File: config.mk
export PLATFORM = asap7
export DESIGN_NAME = sync_ptr_gray
export DESIGN_NICKNAME = d
export VERILOG_FILES = /design/src/rtl/fifo_pkg.sv /design/src/rtl/sync_chain.sv /design/src/rtl/sync_ptr_gray.sv
export SDC_FILE = /design/constraint.sdc
export NUM_CORES = 1
export LEC_CHECK = 0
export BUFFER_PORTS_ARGS = -buffer_cell BUFx4_ASAP7_75t_R
export CORE_MARGIN = 0.75
export CORE_UTILIZATION = 52
export CORNER = TC
export DETAILED_ROUTE_END_ITERATION = 7
export PLACE_DENSITY = 0.79
export SLEW_MARGIN = 30
export SYNTH_ARGS = -nofsm -noshare
export SYNTH_HDL_FRONTEND = slang
export SYNTH_SLANG_ARGS = --single-unit
File: constraint.sdc
# times in ps, capacitances in fF
create_clock -name w_Clk -period 380 [get_ports w_Clk]
set_input_delay 19 -clock w_Clk [delete_from_list [all_inputs] [get_ports w_Clk]]
set_output_delay 19 -clock w_Clk [all_outputs]
set_load 5 [all_outputs]
File: src/rtl/fifo_pkg.sv
// Shared pointer helpers for the async FIFO: Gray/binary conversion and
// the pointer-width / depth pattern used by every pointer-side block.
package fifo_pkg;

  // Widest pointer the helpers handle; callers zero-extend into this width.
  localparam int unsigned MAX_PW = 32;

  localparam int unsigned SYNC_STAGES_MIN = 2;
  localparam int unsigned SYNC_STAGES_MAX = 4;

  function automatic int unsigned ptr_width(input int unsigned addr_size);
    return addr_size + 1;
  endfunction

  function automatic int unsigned fifo_depth(input int unsigned addr_size);
    return 32'd1 << addr_size;
  endfunction

  // Zero upper bits decode to zero upper bits, so the result is valid for
  // any pointer width up to MAX_PW once truncated back to that width.
  function automatic logic [MAX_PW-1:0] gray2bin(input logic [MAX_PW-1:0] gray);
    logic [MAX_PW-1:0] bin;
    bin[MAX_PW-1] = gray[MAX_PW-1];
    for (int i = MAX_PW - 2; i >= 0; i--) begin
      bin[i] = bin[i+1] ^ gray[i];
    end
    return bin;
  endfunction

  function automatic logic [MAX_PW-1:0] bin2gray(input logic [MAX_PW-1:0] bin);
    return bin ^ (bin >> 1);
  endfunction

endpackage

File: src/rtl/sync_chain.sv
// Plain flop chain for clock-domain crossings; no logic between stages so
// every stage after the first only ever sees a settled value.
module sync_chain #(
  parameter int unsigned WIDTH  = 1,
  parameter int unsigned STAGES = 2
) (
  input  logic             clk_i,
  input  logic             rst_n_i,
  input  logic [WIDTH-1:0] d_i,
  output logic [WIDTH-1:0] q_o
);

  if (STAGES < 1) begin : g_bad_stages
    $error("sync_chain: STAGES must be at least 1");
  end

  logic [WIDTH-1:0] stage_q [STAGES];

  always_ff @(posedge clk_i) begin
    if (!rst_n_i) begin
      for (int i = 0; i < int'(STAGES); i++) begin
        stage_q[i] <= '0;
      end
    end else begin
      stage_q[0] <= d_i;
      for (int i = 1; i < int'(STAGES); i++) begin
        stage_q[i] <= stage_q[i-1];
      end
    end
  end

  assign q_o = stage_q[STAGES-1];

endmodule

File: src/rtl/sync_ptr_gray.sv
// Destination-side pointer synchroniser: Gray chain, binary decode, advance
// since the previous edge, and a flag for jumps no FIFO pointer can make.
module sync_ptr_gray
  import fifo_pkg::*;
#(
  parameter int unsigned ADDR_SIZE   = 3,
  parameter int unsigned SYNC_STAGES = 2,
  parameter bit          ERR_STICKY  = 1'b1,
  localparam int unsigned PW = ptr_width(ADDR_SIZE),
  localparam int unsigned D  = fifo_depth(ADDR_SIZE)
) (
  input  logic          w_Clk,
  input  logic          w_Rst,
  input  logic [PW-1:0] r_GrayPtr,
  input  logic          err_Clr,
  output logic [PW-1:0] wsync_GrayPtr,
  output logic [PW-1:0] wsync_BinPtr,
  output logic          ptr_Adv,
  output logic [PW-1:0] ptr_Delta,
  output logic          gray_Err
);

  if (SYNC_STAGES < SYNC_STAGES_MIN || SYNC_STAGES > SYNC_STAGES_MAX) begin : g_bad_stages
    $error("sync_ptr_gray: SYNC_STAGES must be within 2..4");
  end

  localparam logic [PW-1:0] DEPTH_PW = PW'(D);

  logic [PW-1:0] gray_sync;
  logic [PW-1:0] bin_next;
  logic [PW-1:0] bin_q,   bin_d;
  logic [PW-1:0] delta_q, delta_d;
  logic          adv_q,   adv_d;
  logic          err_q,   err_d;
  logic          jump_bad;

  sync_chain #(
    .WIDTH  (PW),
    .STAGES (SYNC_STAGES)
  ) u_sync_chain (
    .clk_i   (w_Clk),
    .rst_n_i (w_Rst),
    .d_i     (r_GrayPtr),
    .q_o     (gray_sync)
  );

  assign bin_next = PW'(gray2bin(MAX_PW'(gray_sync)));

  always_comb begin
    delta_d  = bin_next - bin_q;
    bin_d    = bin_next;
    adv_d    = (delta_d != '0);
    // A full FIFO is exactly D ahead, so only strictly larger jumps are bad.
    jump_bad = (delta_d > DEPTH_PW);
    err_d    = err_q;
    if (ERR_STICKY) begin
      if (jump_bad) begin
        err_d = 1'b1;
      end else if (err_Clr) begin
        err_d = 1'b0;
      end
    end else begin
      err_d = jump_bad;
    end
  end

  always_ff @(posedge w_Clk) begin
    if (!w_Rst) begin
      bin_q   <= '0;
      delta_q <= '0;
      adv_q   <= 1'b0;
      err_q   <= 1'b0;
    end else begin
      bin_q   <= bin_d;
      delta_q <= delta_d;
      adv_q   <= adv_d;
      err_q   <= err_d;
    end
  end

  assign wsync_GrayPtr = gray_sync;
  assign wsync_BinPtr  = bin_q;
  assign ptr_Delta     = delta_q;
  assign ptr_Adv       = adv_q;
  assign gray_Err      = err_q;

endmodule
# Word level (Yosys, flattened, before mapping)
# Memory sizes are Yosys's and may differ from the RTL's.
# Cells that the tools add are included.
# W data, S select, Z words.
word_totals:
  mem_count: 1
  mem_bits_rw: 8
  input_bits: 7
  regBits: 10
classes:
  reduce_logical: 2
  add_sub_neg: 1
  n_lt_le_gt_ge: 1
  n_mux: 6
  bitwise_logic: 5
mem_list:
  columns: ["memory", "depth", "width", "read_ports", "rd_clocked_by_memory_dff", "wr", "line_no", "rtl"]
  rows:
  - ["u_sync_chain.stage_q", 2, 4, 2, 0, 2, "sync_chain.sv:17", "logic [WIDTH-1:0] stage_q [STAGES];"]
ops:
  columns: ["operator", "count"]
  rows:
  - ["$mux W4", 2]
  - ["$gt A4 B4 Y1 const B", 1]
  - ["$mux W1", 4]
  - ["$reduce_bool A4 Y1", 1]
  - ["$sub A4 B4 Y4", 1]
  - ["$xor A1 B1 Y1", 3]
  - ["$or A1 B1 Y1", 2]
  - ["$reduce_bool A2 Y1", 1]

# Depth between registers and ports, before layout
logic_depth:
  word_depth: 6
  depth_mapped: 9
  depth_no_buf: 9

# Hierarchy
# A second synthesis with hierarchy kept.
hier_totals:
  hier_cells: 83
  area_unflattened_um2: 11.300
modules_own_cells:
  columns: ["mod", "area_per_inst_um2", "cells_each", "n_inst"]
  rows:
  - ["sync_ptr_gray", 7.625, 55, 1]
  - ["sync_chain", 3.674, 28, 1]

# Least setup slack after synthesis
# No wires, ideal clock.
synth_path:
  kind: "register -> register"
  startpoint: "memory u_sync_chain.stage_q[0][7] (netlist bit)"
  endpoint: "register err_q, in the netlist gray_Err"
  setup_time_ps: 6.8
  t_arrival_ps: 338.2
  synth_period_minus_slack_ps: 345.0
  slack_ps: 35.0
  stages_incl_launch_ff: 10
  n_path_buf: 0
  cell_sequence: "DFFHQNx1 -> XOR2x2 -> XNOR2x1 -> INVx2 -> FAx1 -> XOR2x2 -> XNOR2x2 -> AND2x2 -> AO21x1 -> AO33x2"
synth_rtl:
  columns: ["element", "line_no", "rtl"]
  rows:
  - ["start: declaration", "sync_chain.sv:17", null]
  - ["end signal: assignment", "sync_ptr_gray.sv:77", "err_q <= err_d;"]
  - ["end: declaration", "sync_ptr_gray.sv:34", "logic err_q, err_d;"]

==> out/results.ini <==
[grt]
grt_max_degree = 20
overflow = 0
grt_pass1_wl_um = 239
grt_pass1_vias = 697
grtUsageTotal = 0.0519

[clocking]
max-clock-path-buffers = 2
cts-htree-levels = 1
cts_root_buf = BUFx2
cts_tree = built
clock_latency_ps = 43
cts_made_buffers = 3
cts.sinks = 18
cts_setup_buffers = 0
cts.clk_slew.worst_paths_ps = 29

[placed_design]
portBuffers = 20
preCtsSetupSlack_ps = 21.8
dpl.hpwl_um = 109
place_inst = 134
gp_congestion = 0.476

[timing]
fin_crit_ps = 358
setup_viol = 0
fin_crit_sh = 0.942
slew_headroom = 0.805
max_slew.worst_pin.slew_ps = 62.3
max_clock_freq_mhz = 2790
rsz0062_at_grt = no
worst_slack_ps = 21.9
final.setup.tns_ps = 0
hold_viol = 0
maxSlewViolCount = 0
skew_ps = 2.87

[floorplanning]
die_h_um = 6.20
start_util = 0.538
ios = 21
core_um2 = 21.3
die_area_um2 = 38.4
rows = 17
die_w_um = 6.20

[yosys]
yosysTopAreaCellShare = 0.457
yosys.area.top_type = DFFHQNx1
synth_commonest_cells = INVx1, DFFHQNx1, AND2x2, BUFx2, XNOR2x2
synth_seq_cells = 18
yosys_warnings = 1
ys_types = 19
synthCells = 86
yosysSeqAreaShare = 0.457
yosysMostFrequentCell = INVx1
syn-cell-area_um2 = 11.5
syn_nets = 94
async_flop_share = 0
synth_area_leaders = DFFHQNx1, AND2x2, INVx1
syn_area_per_cell_um2 = 0.133
yosys_most_used_dff = DFFHQNx1

[layout]
final_nets = 117
drive_gt1_frac = 0.523
nFillCells = 114
final_util = 0.684
diodes = 0
area_growth_pct = 27.1
finalNonFillerCells = 141

[pwr]
switching_share = 0.294
total_power_uw = 134
seq_power_share = 0.492
vdd_drop_max_mv = 3.21
powerDensity_mw_per_mm2 = 9200
power_leakage_uw = 0.0127
p_clk_frac = 0.180
p_sw_uw = 39.5
comb_power_share = 0.328
internal_power_uw = 94.6

[routing]
wl_um = 134
post-route-drc-count = 0
detail_route.first_pass.iterations = 2
via_per_inst = 4.52
via_count = 638
wl_m2_um = 39
drtAntennaViolNets = 0
m4_length_um = 15
wl_m3_um = 72
drtIter0Drc = 6
wl_per_cell_um = 0.950

[status]
status = finished clean

[worst_setup_path]
critical_path_class = reg -> reg
required_ps = 424
cp_max_fo = 7
arrival_ps = 402
critPathLaunchType = flop
crit_path_end_kind = flop

[job]
max_cap_violations = 0

[hold_path]
hold_class = in -> reg

==> placed cells by master, fill, tap and decap left out, drive strengths merged <==
master and n:
BUF 27, INV 22, DFFHQN 18, AND2 15, XNOR2 7, XOR2 3, OR2 3, AO21 3
NOR3 1, AO221 1, NAND3 1, AND3 1, OR3 1, OA21 1, AO31 1, AO33 1
FA 1
==> sequential cells by signal, indices dropped and copies added (netlist names) <==
name / count
gray_Err: 1
ptr_Adv: 1
ptr_Delta: 4
u_sync_chain.stage_q: 8
wsync_BinPtr: 4
==> power by group through the flow <==
stage                     logic, uW  registers [uW]  clock network [uW]
after global routing           45.8            66.4                26.2
after floorplan                33.0            68.1                   0
after detailed placement       43.5            68.4                   0
after global placement         43.0            68.4                   0
after CTS                      44.2            66.1                24.2
final                          44.0            66.0                24.2
==> path summary, 6_finish.rpt <==
kind                                end  slack, ps                       start  cells past startpoint
min reg2reg  u_sync_chain.stage_q[0][6]         58  u_sync_chain.stage_q[0][2]                      2
min                        ptr_Delta[3]         10                       w_Rst                      2
max reg2reg                    gray_Err         22  u_sync_chain.stage_q[0][7]                      9
max                            gray_Err         22  u_sync_chain.stage_q[0][7]                      9
==> worst max-delay path: stages (launching register included) <==
cell and delay (ps):
DFFHQNx1 65, XOR2x2 47, XNOR2x1 38, INVx2 21
FAx1 24, XOR2x2 41, XNOR2x2 34, AND2x2 20
AO21x1 25, AO33x2 42
==> final cells by class <==
| type | count | area (um2) | area share |
|---|---|---|---|
| Sequential cell | 18 | 5.25 | 0.360 |
| Multi-Input combinational cell | 40 | 4.81 | 0.330 |
| Timing Repair Buffer | 24 | 2.33 | 0.160 |
| Tap cell | 34 | 0.991 | 0.0680 |
| Inverter | 22 | 0.977 | 0.0670 |
| Clock buffer | 3 | 0.219 | 0.0150 |
==> metrics by stage <==
stage               hold WS (ps)  instance area, um2
floorplan                   25.0                11.5
global placement            49.5                14.1
detailed placement          49.7                14.1
CTS                         9.97                14.6
global route                8.26                14.6
finish                      10.3                14.6
==> timing repair <==
item / in CTS / in global routing
endpoints found under the setup margin: 0 / 0
endpoints found under the hold margin: 4 / 0
gates resized for setup: 0 / 0
hold buffers: 4 / 0
==> layer usage <==
metal	vias to the layer above	track usage	part of all wire
M7	-	0	0
M6	0	0	0
M5	0	0.0245	0.045
M4	12	0.0307	0.11
M3	35	0.122	0.54
M2	309	0.0749	0.29
M1	282	-	-
==> kinds of logic after synthesis <==
logic type | after synthesis | synth area share
buffers and inverters | 28 | 0.123
AND/OR/NAND/NOR | 22 | 0.180
flip-flops | 18 | 0.457
XOR/XNOR | 10 | 0.144
AO/OA/AOI/OAI | 7 | 0.0775
adder cells (fa/ha/maj) | 1 | 0.0178
No activity file was read; power rests on OpenSTA's default activity.
